<file path="src/rtl/mem_responder.sv">
// mem_responder: single-outstanding memory responder for one initiator with
// three request sources (instruction fetch, data read, data write).
// Requests are arbitrated in IDLE (write > read > fetch), latched, and served
// either by the SRAM (fixed WAIT+1 strobe cycles) or by the I/O port (held
// until io_ack, or until an IO_TMO-cycle timeout that returns 16'hFFFF and
// pulses bus_err). Each access ends in a one-cycle DONE state that pulses the
// done strobe of the requesting source.
//
// Ports:
//   clk, reset               clock; synchronous active-low reset
//   pc, ifetch               fetch word address and level request
//   addr, rstrobe, wmask     data word address, read lanes, write byte enables
//   wdata, io_access         write data; steers a data request to the I/O port
//   idone/rdone/wdone        one-cycle completion pulses
//   idata, rdata             fetched word / lane-formatted read data (held)
//   bus_err                  one-cycle pulse with the done of a timed-out I/O
//   sram_*                   SRAM strobes, address, data; sram_q read data
//   io_*                     I/O strobes, address, byte enables, data, ack
module mem_responder #(
    parameter int RV     = 16,
    parameter int VA     = 16,
    parameter int WAIT   = 1,
    parameter int IO_TMO = 15
) (
    input  logic          clk,
    input  logic          reset,
    input  logic [VA-2:0] pc,
    input  logic          ifetch,
    input  logic [VA-2:0] addr,
    input  logic [1:0]    rstrobe,
    input  logic [1:0]    wmask,
    input  logic [RV-1:0] wdata,
    input  logic          io_access,
    output logic          idone,
    output logic          rdone,
    output logic          wdone,
    output logic [RV-1:0] idata,
    output logic [RV-1:0] rdata,
    output logic          bus_err,
    output logic          sram_ce,
    output logic          sram_we,
    output logic [1:0]    sram_be,
    output logic [VA-2:0] sram_a,
    output logic [RV-1:0] sram_d,
    input  logic [RV-1:0] sram_q,
    output logic          io_rd,
    output logic          io_wr,
    output logic [VA-2:0] io_a,
    output logic [1:0]    io_be,
    output logic [RV-1:0] io_d,
    input  logic [RV-1:0] io_q,
    input  logic          io_ack
);

    localparam int HALF = RV / 2;

    typedef enum logic [1:0] {IDLE, MEM, IO, DONE} state_t;
    typedef enum logic [1:0] {SRC_F, SRC_R, SRC_W} src_t;

    state_t        state, next;
    src_t          src, gnt_src;
    logic          grant;
    logic [VA-2:0] lat_addr;
    logic [1:0]    lat_be;
    logic [RV-1:0] lat_wdata;
    logic [3:0]    cnt;
    logic          err;
    logic [RV-1:0] word;

    // Next state, grant and state-decoded outputs. Strobes and done pulses
    // depend only on the registered state, so a reset edge silences them
    // immediately.
    always_comb begin
        next    = state;
        grant   = 1'b0;
        gnt_src = SRC_F;
        sram_ce = 1'b0;
        sram_we = 1'b0;
        io_rd   = 1'b0;
        io_wr   = 1'b0;
        idone   = 1'b0;
        rdone   = 1'b0;
        wdone   = 1'b0;
        bus_err = 1'b0;
        case (state)
            IDLE: begin
                if (|wmask) begin
                    grant   = 1'b1;
                    gnt_src = SRC_W;
                end else if (|rstrobe) begin
                    grant   = 1'b1;
                    gnt_src = SRC_R;
                end else if (ifetch) begin
                    grant   = 1'b1;
                    gnt_src = SRC_F;
                end
                // fetches never go to I/O
                if (grant)
                    next = (gnt_src != SRC_F && io_access) ? IO : MEM;
            end
            MEM: begin
                sram_ce = 1'b1;
                sram_we = (src == SRC_W);
                if (cnt == 4'(WAIT))
                    next = DONE;
            end
            IO: begin
                io_rd = (src != SRC_W);
                io_wr = (src == SRC_W);
                if (io_ack || cnt == 4'(IO_TMO - 1))
                    next = DONE;
            end
            DONE: begin
                idone   = (src == SRC_F);
                rdone   = (src == SRC_R);
                wdone   = (src == SRC_W);
                bus_err = err;
                next    = IDLE;
            end
            default: next = IDLE;
        endcase
    end

    assign sram_be = (src == SRC_W) ? lat_be : 2'b11;
    assign sram_a  = lat_addr;
    assign sram_d  = lat_wdata;
    assign io_a    = lat_addr;
    assign io_be   = lat_be;
    assign io_d    = lat_wdata;

    // Word returned by the access that is completing this cycle.
    always_comb begin
        word = sram_q;
        if (state == IO)
            word = io_ack ? io_q : {RV{1'b1}};
    end

    always_ff @(posedge clk) begin
        if (!reset) begin
            state     <= IDLE;
            src       <= SRC_F;
            lat_addr  <= '0;
            lat_be    <= '0;
            lat_wdata <= '0;
            cnt       <= '0;
            err       <= 1'b0;
            rdata     <= '0;
            idata     <= '0;
        end else begin
            state <= next;
            if (grant) begin
                src       <= gnt_src;
                lat_addr  <= (gnt_src == SRC_F) ? pc : addr;
                lat_be    <= (gnt_src == SRC_W) ? wmask :
                             (gnt_src == SRC_R) ? rstrobe : 2'b11;
                lat_wdata <= wdata;
                cnt       <= '0;
                err       <= 1'b0;
            end else if (state == MEM || state == IO) begin
                cnt <= cnt + 4'd1;
            end
            // Capture on the edge into DONE so the data is valid during the pulse
            // and held afterwards.
            if ((state == MEM || state == IO) && next == DONE) begin
                err <= (state == IO) && !io_ack;
                if (src == SRC_F)
                    idata <= word;
                if (src == SRC_R) begin
                    case (lat_be)
                        2'b01:   rdata <= {{HALF{1'b0}}, word[HALF-1:0]};
                        2'b10:   rdata <= {{HALF{1'b0}}, word[RV-1:HALF]};
                        default: rdata <= word;
                    endcase
                end
            end
        end
    end

endmodule

</file>
<file path="config.mk">
export PLATFORM = asap7
export DESIGN_NAME = mem_responder
export DESIGN_NICKNAME = d
export VERILOG_FILES = /design/src/rtl/mem_responder.sv
export SDC_FILE = /design/constraint.sdc
export NUM_CORES = 1
export LEC_CHECK = 0
export BUFFER_PORTS_ARGS = -buffer_cell BUFx3_ASAP7_75t_R
export CORE_UTILIZATION = 54
export CORNER = BC
export CTS_CLUSTER_DIAMETER = 8
export DETAILED_ROUTE_END_ITERATION = 10
export PLACE_DENSITY = 0.95
export SYNTH_ARGS = -nofsm -noshare
export SYNTH_HDL_FRONTEND = slang
export SYNTH_SLANG_ARGS = --single-unit
</file>
<file path="constraint.sdc">
# times in ps, capacitances in fF
create_clock -name clk -period 450 [get_ports clk]
set_clock_uncertainty 10 [all_clocks]
set_input_delay 45 -clock clk [delete_from_list [all_inputs] [get_ports clk]]
set_output_delay 45 -clock clk [all_outputs]
set_load 2 [all_outputs]
</file>
==> impl_metrics.csv, run 1 <==
group,metric,value,unit
cts,clockBufferDepth,2,
global_route,grt_max_degree,76,
layout,fin_area,75.1,um^2
timing,setup_slack,170,ps
route,dr.pass1.iters,4,
floorplanning,die_h,12.4,um
cts,htreeDepth,3,
synthesis,yosysSeqAreaShare,37.0,%
placed_design,io_buffers,192,
floorplanning,start_util,55.1,%
pwr,pwr_density_cell,9920,mW/mm^2
placed_design,dpl-instance-area,72.4,um^2
floorplanning,num_io_pins,193,
layout,num-nets-final,737,
floorplanning,dieArea,153,um^2
critical_path,end_kind,"output pin",
cts,root_buffer,"BUFx2",
layout,syn_to_final_growth,28.9,%
cts,cts_resized,0,
global_route,grt_pass1_wl,2.16,mm
timing,max_slew_margin,47.5,%
route,vias,4799,
timing,rsz0062_at_grt,"no",
route,drt-total-wl,1.39,mm
cts,numCtsBuffers,9,
floorplanning,rows,38,
critical_path,path_cells,"INVx1, NAND2x1, NOR2x1, BUFx3",
placed_design,post-place-ws,181,ps
route,drt_first_iter_violations,78,
layout,final_layout_size_suffix_gt1_share,54.4,%
placed_design,dp_cells,700,
route,drc_errors,0,
timing,period_share,62.2,%
timing,fmax,3570,MHz
synthesis,syn_area_per_cell,0.119,um^2
critical_path,arrival,225,ps
critical_path,crit_type,"reg2out",
global_route,grt_pass1_vias,4685,
run_status,run_status,"complete, no violations",
timing,tns,0,ps
synthesis,netlist_instances,490,
pwr,power_leakage,0.0512,uW
critical_path,crit_family,"flip-flops",
critical_path,slowest_delay,76,ps
route,via_per_inst,6.56,
pwr,ir_drop,3.72,mV
critical_path,path_buf_inv,2,
timing,min_period,280,ps
synthesis,synth_warnings,1,
placed_design,dp_hpwl,1.07,mm
flow_run,maxCapViolations,0,
timing,finalHoldViolations,0,
timing,drv_slew,0,
floorplanning,die_w,12.4,um
floorplanning,core_area,106,um^2
cts,clock_sinks,74,
cts,insertion_delay,47,ps
cts,cts_tree,"done",
placed_design,gp_congestion,0.578,
critical_path,path_max_fanout,14,
critical_path,cp_data_required_time,395,ps
global_route,grt_overflow,0,
layout,final_util,71.0,%
critical_path,crit_slowest_cell,"DFFHQNx1",
cts,path_clk_slew,28,ps
synthesis,synth.distinct_cells,31,
synthesis,synth_seq_cells,74,
layout,layout.cells.non_filler,731,
route,routedWlPerCell,1.90,um
timing,finalSetupViolCount,0,
timing,tightestPinTransition,168,ps
synthesis,mappedNetlistArea,58.3,um^2
layout,num_antenna_cells,0,
synthesis,synth_fp_nets,577,
worst_hold_path,hp-class,"in2reg",
global_route,grt_usage,10.9,%
route,ant_nets,0,
critical_path,cp-start-kind,"flip-flop",
==> power by group <==
group	switching, uW	leakage, uW	total (uW)	internal (uW)
logic	137	0.0380	284	146
clock network	88.5	0.00117	159	70.9
registers	17.7	0.0120	302	284
total	244	0.0512	745	502
==> kinds of logic (layout without fill, tap and decap cells) <==
kind of cell / Yosys count / count (layout) / synth area share, %
and+or+nand+nor: 152 / 152 / 24.0
buffers and inverters: 135 / 300 / 14.4
AOI/OAI and AO/OA: 127 / 127 / 24.0
DFF: 74 / 74 / 37.0
xor gates and xnor gates: 2 / 2 / 0.551
==> tightest hold or removal path, cell delays in order <==
cell,delay (ps)
BUFx3,10
AND3x1,10
AOI21x1,6
OAI22x1,6
==> cell usage after synthesis <==
cell type / count / share of area (%)
INVx6: 1 / 0.20
OAI22x1: 16 / 4.0
OA211x2: 26 / 5.2
BUFx6f: 4 / 1.0
BUFx12f: 1 / 0.45
NOR2x1: 7 / 1.1
OR2x2: 16 / 2.4
BUFx4f: 1 / 0.20
AND2x2: 39 / 5.9
INVx2: 2 / 0.20
OR3x1: 6 / 0.90
XNOR2x2: 2 / 0.55
NAND2x2: 4 / 1.0
AO21x2: 17 / 3.0
AND4x1: 3 / 0.53
AOI21x1: 17 / 3.4
BUFx3: 7 / 1.1
AO33x2: 1 / 0.25
AND2x4: 2 / 0.50
AO21x1: 28 / 4.2
NAND2x1: 18 / 2.7
OA33x2: 1 / 0.25
BUFx2: 46 / 5.8
INVx1: 72 / 5.4
OAI21x1: 2 / 0.40
AND3x4: 1 / 0.35
AND3x1: 45 / 6.8
INVx4: 1 / 0.15
OA21x2: 19 / 3.3
DFFHQNx1: 74 / 37
OR4x1: 11 / 1.9
==> stage by stage <==
step	hold WS, ps	power, uW
after floorplan	24.4	517
after global placement	25.1	589
after detailed placement	25.3	592
after CTS	4.82	746
after global routing	3.40	767
final	6.17	745
==> flip-flops by register name (all words and copies together), names as in the netlist <==
name and cells:
idata 16, io_d 16, rdata 16, io_a 15
cnt 4, io_be 2, src 2, state 2
err 1
==> final cells by class <==
| class | count | area, um^2 |
|---|---|---|
| timing repair buffer | 208 | 18.0 |
| fill | 534 | 30.7 |
| tap | 76 | 2.22 |
| clock inverter | 3 | 0.219 |
| inverter | 76 | 3.47 |
| multi-input combinational | 281 | 28.3 |
| sequential | 74 | 21.6 |
| clock buffer | 13 | 1.36 |
==> cell usage in the layout (no fill, tap or decap), drive strengths merged <==
cell,synthesis,layout
DFFHQN,74,74
OA21,19,19
AO21,45,45
NOR2,7,7
OR2,16,16
AND4,3,3
XNOR2,2,2
NAND2,22,22
AOI21,17,17
OR4,11,11
OAI22,16,16
AO33,1,1
INV,76,79
OAI21,2,2
OA33,1,1
AND2,41,41
AND3,46,46
OR3,6,6
BUF,59,221
OA211,26,26
==> repair_timing <==
action / 4_1_cts / 5_1_grt
hold buffers: 15 / 0
setup buffers: 0 / 0
endpoints found under the hold margin: 15 / 0
==> layer usage <==
metal	track usage (%)	part of all wire, %	vias up	wire [um]
M4	7.24	16	111	228
M2	21.2	32	2384	444
M3	20.8	45	391	620
M6	0	0	0	0
M1	-	-	1913	-
M5	4.87	6.8	0	95
M7	0	0	-	0
==> worst paths after layout <==
| path | startpoint | endpoint | slack (ps) | cells after the start |
|---|---|---|---|---|
| worst max-delay path | state[1] | io_rd | 170 | 4 |
| worst min-delay path | addr[11] | io_a[11] | 6 | 4 |
| worst max register to register | state[1] | rdata[8] | 176 | 6 |
| worst min register to register | io_a[1] | io_a[1] | 26 | 1 |
Note: power is estimated with default switching activity, not from simulation.
==> inputs of run 2 (changes only) <==
- ABC_AREA: default -> 1
- CORE_UTILIZATION: 54 -> 51
- PLACE_DENSITY: 0.95 -> 0.9
- clock period: 450 -> 270 ps (I/O delays scaled with it)
==> run 2 against run 1 <==
Against the previous run:
- clock power up 120%
- non-clock buffer count up 45
- critical path depth up 6
- total power up 75%
- sequential share of layout area down 4.1 points
- sequential power up 57%
- area after synthesis up 13%
- global-route usage up 0.55 points
- routed wire length up 18%
- cell area up 17%
- critical path type is now reg2reg
==> impl_metrics.csv, run 2 <==
group,metric,value,unit
timing,tightestPinTransition,150,ps
critical_path,rr_startpoint,"state[1]",
route,vias,5650,
critical_path,arrival,280,ps
synthesis,yosysSeqAreaShare,32.7,%
floorplanning,start_util,52.6,%
worst_hold_path,whs_path_depth,4,
placed_design,post-place-ws,36.8,ps
timing,period_share,91.4,%
cts,insertion_delay,47,ps
floorplanning,num_io_pins,193,
synthesis,mappedNetlistArea,66.0,um^2
synthesis,synth_common_cells,"116 x INVx1, 74 x DFFHQNx1, 62 x AOI21x1, 54 x BUFx2, 53 x OAI21x1",
route,routedWlPerCell,1.92,um
route,ant_nets,0,
pwr,ir_drop,5.70,mV
critical_path,slowest_delay,53,ps
timing,max_slew_margin,53.0,%
critical_path,path_max_fanout,32,
floorplanning,rows,41,
floorplanning,core_area,126,um^2
synthesis,yosys.area.top_type,"DFFHQNx1",
layout,final_cell_mix,"198 x BUFx3, 116 x INVx1, 74 x DFFHQNx1",
placed_design,dp_hpwl,1.25,mm
timing,finalSetupViolCount,0,
route,via_per_inst,6.62,
timing,min_period,247,ps
floorplanning,die_h,13.4,um
flow_run,maxCapViolations,0,
timing,setup_slack,23.2,ps
run_status,run_status,"complete, no violations",
timing,drv_slew,0,
cts,root_buffer,"BUFx4",
critical_path,reg2regPathDepth,10,
route,drt_first_iter_violations,61,
layout,nFillCells,606,
timing,tns,0,ps
synthesis,synth_top_cell_area_share,32.7,%
layout,seqCellArea,21.6,um^2
route,drt-total-wl,1.64,mm
synthesis,synth_fp_nets,649,
layout,multi_input_area,34.6,um^2
route,drc_errors,0,
pwr,power_leakage,0.0556,uW
layout,syn_to_final_growth,32.9,%
critical_path,cp-start-kind,"flip-flop",
timing,fmax,4050,MHz
placed_design,gp_congestion,0.580,
cts,cts_setup_buffers,0,
critical_path,path_cells,"INVx3, NAND2x2, INVx2, NOR2x2, INVx2, NAND2x1, AOI21x1, BUFx6f, NAND3x1, AOI21x1",
worst_hold_path,min_to,"idata[5]",
layout,final_layout_size_suffix_gt1_share,41.4,%
critical_path,reg2reg_to,"idata[6]",
synthesis,synth_area_leaders,"DFFHQNx1 33%, AOI21x1 11%, OAI21x1 9.4%",
cts,clockBufferDepth,2,
synthesis,netlist_instances,562,
critical_path,crit_slowest_cell,"DFFHQNx1",
global_route,grt_pass1_wl,2.62,mm
synthesis,synth_seq_cells,74,
cts,htreeDepth,3,
synthesis,synth_ff_type,"DFFHQNx1",
global_route,grt_max_degree,41,
cts,cts_tree,"done",
placed_design,io_buffers,192,
floorplanning,dieArea,179,um^2
pwr,pwr_density_cell,14900,mW/mm^2
global_route,grt_pass1_vias,5566,
layout,num_antenna_cells,0,
layout,final_common_cell,"BUFx3",
synthesis,synthArstFlopShare,0,%
route,dr.pass1.iters,4,
critical_path,cp_data_required_time,304,ps
cts,clock_sinks,74,
synthesis,syn_area_per_cell,0.117,um^2
timing,rsz0062_at_grt,"no",
global_route,grt_usage,11.5,%
global_route,grt_overflow,0,
worst_hold_path,hp-start,"sram_q[5]",
timing,finalHoldViolations,0,
critical_path,end_kind,"flip-flop",
worst_hold_path,hp-class,"in2reg",
floorplanning,die_w,13.4,um
layout,num-nets-final,853,
cts,path_clk_slew,19,ps
critical_path,r2r_slack,23,ps
synthesis,synth_warnings,1,
critical_path,crit_type,"reg2reg",
synthesis,yosysMostFrequentCell,"INVx1",
synthesis,synth.distinct_cells,23,
cts,numCtsBuffers,9,
## run 2: kinds of logic after synthesis
kind of cell,Yosys count,synth area share (%)
and+or+nand+nor,129,21.2
AOI/OAI and AO/OA,177,30.9
xor gates and xnor gates,1,0.243
buffers and inverters,181,14.9
DFF,74,32.7
## run 2: worst max path at each step
stage | depth (start not counted) | startpoint | slack [ps] | endpoint
finish | 10 | state[1] | 23 | idata[6]
CTS | 11 | state[1] | 34 | idata[6]
global placement | 5 | state[0] | 43 | cnt[0]
global route | 11 | state[1] | 17 | rdata[10]
floorplan | 6 | state[0] | 50 | cnt[0]
detailed placement | 10 | state[1] | 37 | idata[6]
## run 2: metal layers
| metal | up-vias | wire [um] | global-route usage (%) |
|---|---|---|---|
| M7 | - | 0 | 0 |
| M6 | 0 | 0 | 0 |
| M5 | 0 | 145 | 5.89 |
| M4 | 152 | 156 | 3.32 |
| M3 | 422 | 817 | 23.8 |
| M2 | 2899 | 522 | 23.1 |
| M1 | 2177 | - | - |
## run 2: cell type report
cell class              count  share of cell area [%]
flip-flops and latches     74                    24.6
well taps                  82                    2.73
clock buffers              13                    2.21
clock inverters             3                   0.332
repair buffers            253                    24.6
inverters                 121                    6.13
multi-input cells         307                    39.4
## run 2: repair_timing
| item | 4_1_cts | 5_1_grt |
|---|---|---|
| hold endpoints to repair | 36 | 0 |
| hold buffers | 52 | 0 |
| endpoints found under the setup margin | 0 | 0 |
| resized for setup | 0 | 0 |
## run 2: report_power, final
| part | switching, uW | internal [uW] | leakage [uW] | total, uW |
|---|---|---|---|---|
| clock | 161 | 196 | 0.00191 | 356 |
| combinational | 266 | 210 | 0.0416 | 476 |
| sequential | 16.0 | 459 | 0.0121 | 475 |
| total | 443 | 864 | 0.0556 | 1310 |
## run 2: per-stage QoR
stage	std cells	total power (uW)	hold slack, ps	area (um^2)	util, %
floorplan	562	820	17.2	66.0	-
global placement	785	941	32.1	81.7	65.1
detailed placement	785	947	32.3	81.7	65.1
CTS	853	1310	1.32	87.7	69.9
global route	853	1340	1.30	87.7	69.9
finish	853	1310	2.32	87.7	69.9
## run 2: critical path: cells and delay by family (launching register included)
family | cells | cell delay (ps)
AND/OR/NAND/NOR | 4 | 72
buffers and inverters | 4 | 59
flip-flops | 1 | 53
AO/OA/AOI/OAI | 2 | 20
==> inputs of run 3 (changes only) <==
- CORE_UTILIZATION: 51 -> 52
- CTS_BUF_LIST: default -> BUFx4_ASAP7_75t_R BUFx8_ASAP7_75t_R
- PLACE_DENSITY: 0.9 -> 0.91
==> run 3 against run 2 <==
Against the previous run:
- worst hold slack worse by 1.1 ps
- via count is 0.21% lower
- global-route usage is 0.14 points lower
- count of clock-buffer cells in the layout is 4 lower
- setup slack better by 3.8 ps
- largest cell class unchanged
==> impl_metrics.csv, run 3 (synthesis gave the netlist of run 2 again) <==
group,metric,value,unit
route,drt-total-wl,1.62,mm
floorplanning,num_io_pins,193,
layout,final_common_cell,"BUFx3",
pwr,pwr_density_cell,13800,mW/mm^2
floorplanning,start_util,53.1,%
cts,numCtsBuffers,9,
timing,finalSetupViolCount,0,
layout,final_layout_size_suffix_gt1_share,41.5,%
floorplanning,die_w,13.3,um
cts,clockBufferDepth,2,
timing,tns,0,ps
critical_path,crit_path_start,"state[0]",
critical_path,slowest_delay,61,ps
route,drc_errors,0,
route,drt_first_iter_violations,77,
critical_path,rr_startpoint,"state[0]",
critical_path,path_max_fanout,32,
critical_path,cp_data_required_time,300,ps
critical_path,cp-start-kind,"flip-flop",
route,vias,5638,
pwr,ir_drop,9.40,mV
layout,final_cell_mix,"201 x BUFx3, 116 x INVx1, 74 x DFFHQNx1",
route,ant_nets,0,
pwr,power_leakage,0.0551,uW
flow_run,maxCapViolations,0,
cts,cts_resized,0,
global_route,grt_max_degree,38,
worst_hold_path,hp-start,"wmask[0]",
run_status,run_status,"complete, no violations",
cts,insertion_delay,48,ps
critical_path,end_kind,"flip-flop",
critical_path,arrival,272,ps
pwr,power,1210,uW
global_route,grt_pass1_vias,5589,
cts,cts_tree,"done",
floorplanning,rows,41,
placed_design,gp_congestion,0.557,
global_route,grt_overflow,0,
placed_design,dp_hpwl,1.24,mm
timing,fmax,4120,MHz
route,routedWlPerCell,1.90,um
layout,multi_input_area,34.6,um^2
timing,finalHoldViolations,0,
layout,nFillCells,575,
floorplanning,dieArea,176,um^2
placed_design,io_buffers,192,
layout,num-nets-final,855,
cts,root_buffer,"BUFx4",
global_route,grt_usage,11.3,%
timing,period_share,90.0,%
critical_path,crit_type,"reg2reg",
worst_hold_path,hp-class,"in2reg",
timing,min_period,243,ps
route,dr.pass1.iters,4,
floorplanning,die_h,13.3,um
critical_path,path_cells,"NAND2x1, AOI21x1, NOR2x1, BUFx3, NOR2x1, BUFx3, AO22x1",
timing,drv_slew,0,
timing,max_slew_margin,51.8,%
timing,tightestPinTransition,154,ps
global_route,grt_pass1_wl,2.59,mm
timing,rsz0062_at_grt,"no",
floorplanning,core_area,124,um^2
timing,hold_ws,1.27,ps
cts,path_clk_slew,19,ps
route,via_per_inst,6.60,
layout,seqCellArea,21.6,um^2
critical_path,crit_slowest_cell,"DFFHQNx1",
layout,num_antenna_cells,0,
cts,clock_sinks,74,
cts,htreeDepth,3,
layout,syn_to_final_growth,32.3,%
-- run 3: cell types whose count changed in the layout (fill, tap and decap cells not counted), sizes merged --
cell,before,now
CKINVDC,0,1
INV,124,126
BUF,266,264
-- run 3: metrics by stage --
| stage | area, um^2 | setup WS, ps | cells | utilization [%] |
|---|---|---|---|---|
| 6_report | 87.3 | 27.1 | 854 | 70.2 |
| 5_1_grt | 87.3 | 18.0 | 854 | 70.2 |
| 4_1_cts | 87.3 | 31.3 | 854 | 70.2 |
| 3_5_place_dp | 82.0 | 29.4 | 788 | 65.9 |
| 3_3_place_gp | 82.0 | 34.1 | 788 | 65.9 |
| 2_1_floorplan | 66.0 | 50.2 | 562 | - |
-- run 3: power breakdown --
| part | switching (uW) | total, uW | leakage (uW) | internal, uW |
|---|---|---|---|---|
| Clock | 161 | 255 | 0.00106 | 93.7 |
| Sequential | 16.0 | 475 | 0.0121 | 459 |
| Combinational | 264 | 475 | 0.0420 | 211 |
-- run 3: final timing paths --
kind,to,slack (ps),depth (start not counted)
hold reg to reg,idata[8],34,3
hold / removal,io_be[0],1,4
setup / recovery,io_d[2],27,7
setup reg to reg,io_d[2],27,7
-- run 3: final cells by class --
class	count	share of cell area [%]
Clock buffer	9	1.05
Tap cell	82	2.74
Timing Repair Buffer	255	24.9
Sequential cell	74	24.7
Multi-Input combinational cell	307	39.6
Inverter	121	6.16
Clock inverter	6	0.818
-- run 3: what timing repair did --
item,CTS,global route
setup buffers,0,0
hold buffers,51,0
hold endpoints to repair,36,0
-- run 3: critical path, delay by kind of cell, from the launching register on --
family / cells / cell delay (ps)
flip-flops: 1 / 61
buffers and inverters: 2 / 47
AND/OR/NAND/NOR: 3 / 43
AO/OA/AOI/OAI: 2 / 64
-- run 3: metal layers --
| layer | routed length (um) | GRT usage [%] | part of all wire (%) |
|---|---|---|---|
| M2 | 508 | 21.8 | 31 |
| M3 | 815 | 23.8 | 50 |
| M4 | 170 | 4.23 | 10 |
| M5 | 126 | 5.45 | 7.8 |
| M6 | 0 | 0 | 0 |
| M7 | 0 | 0 | 0 |
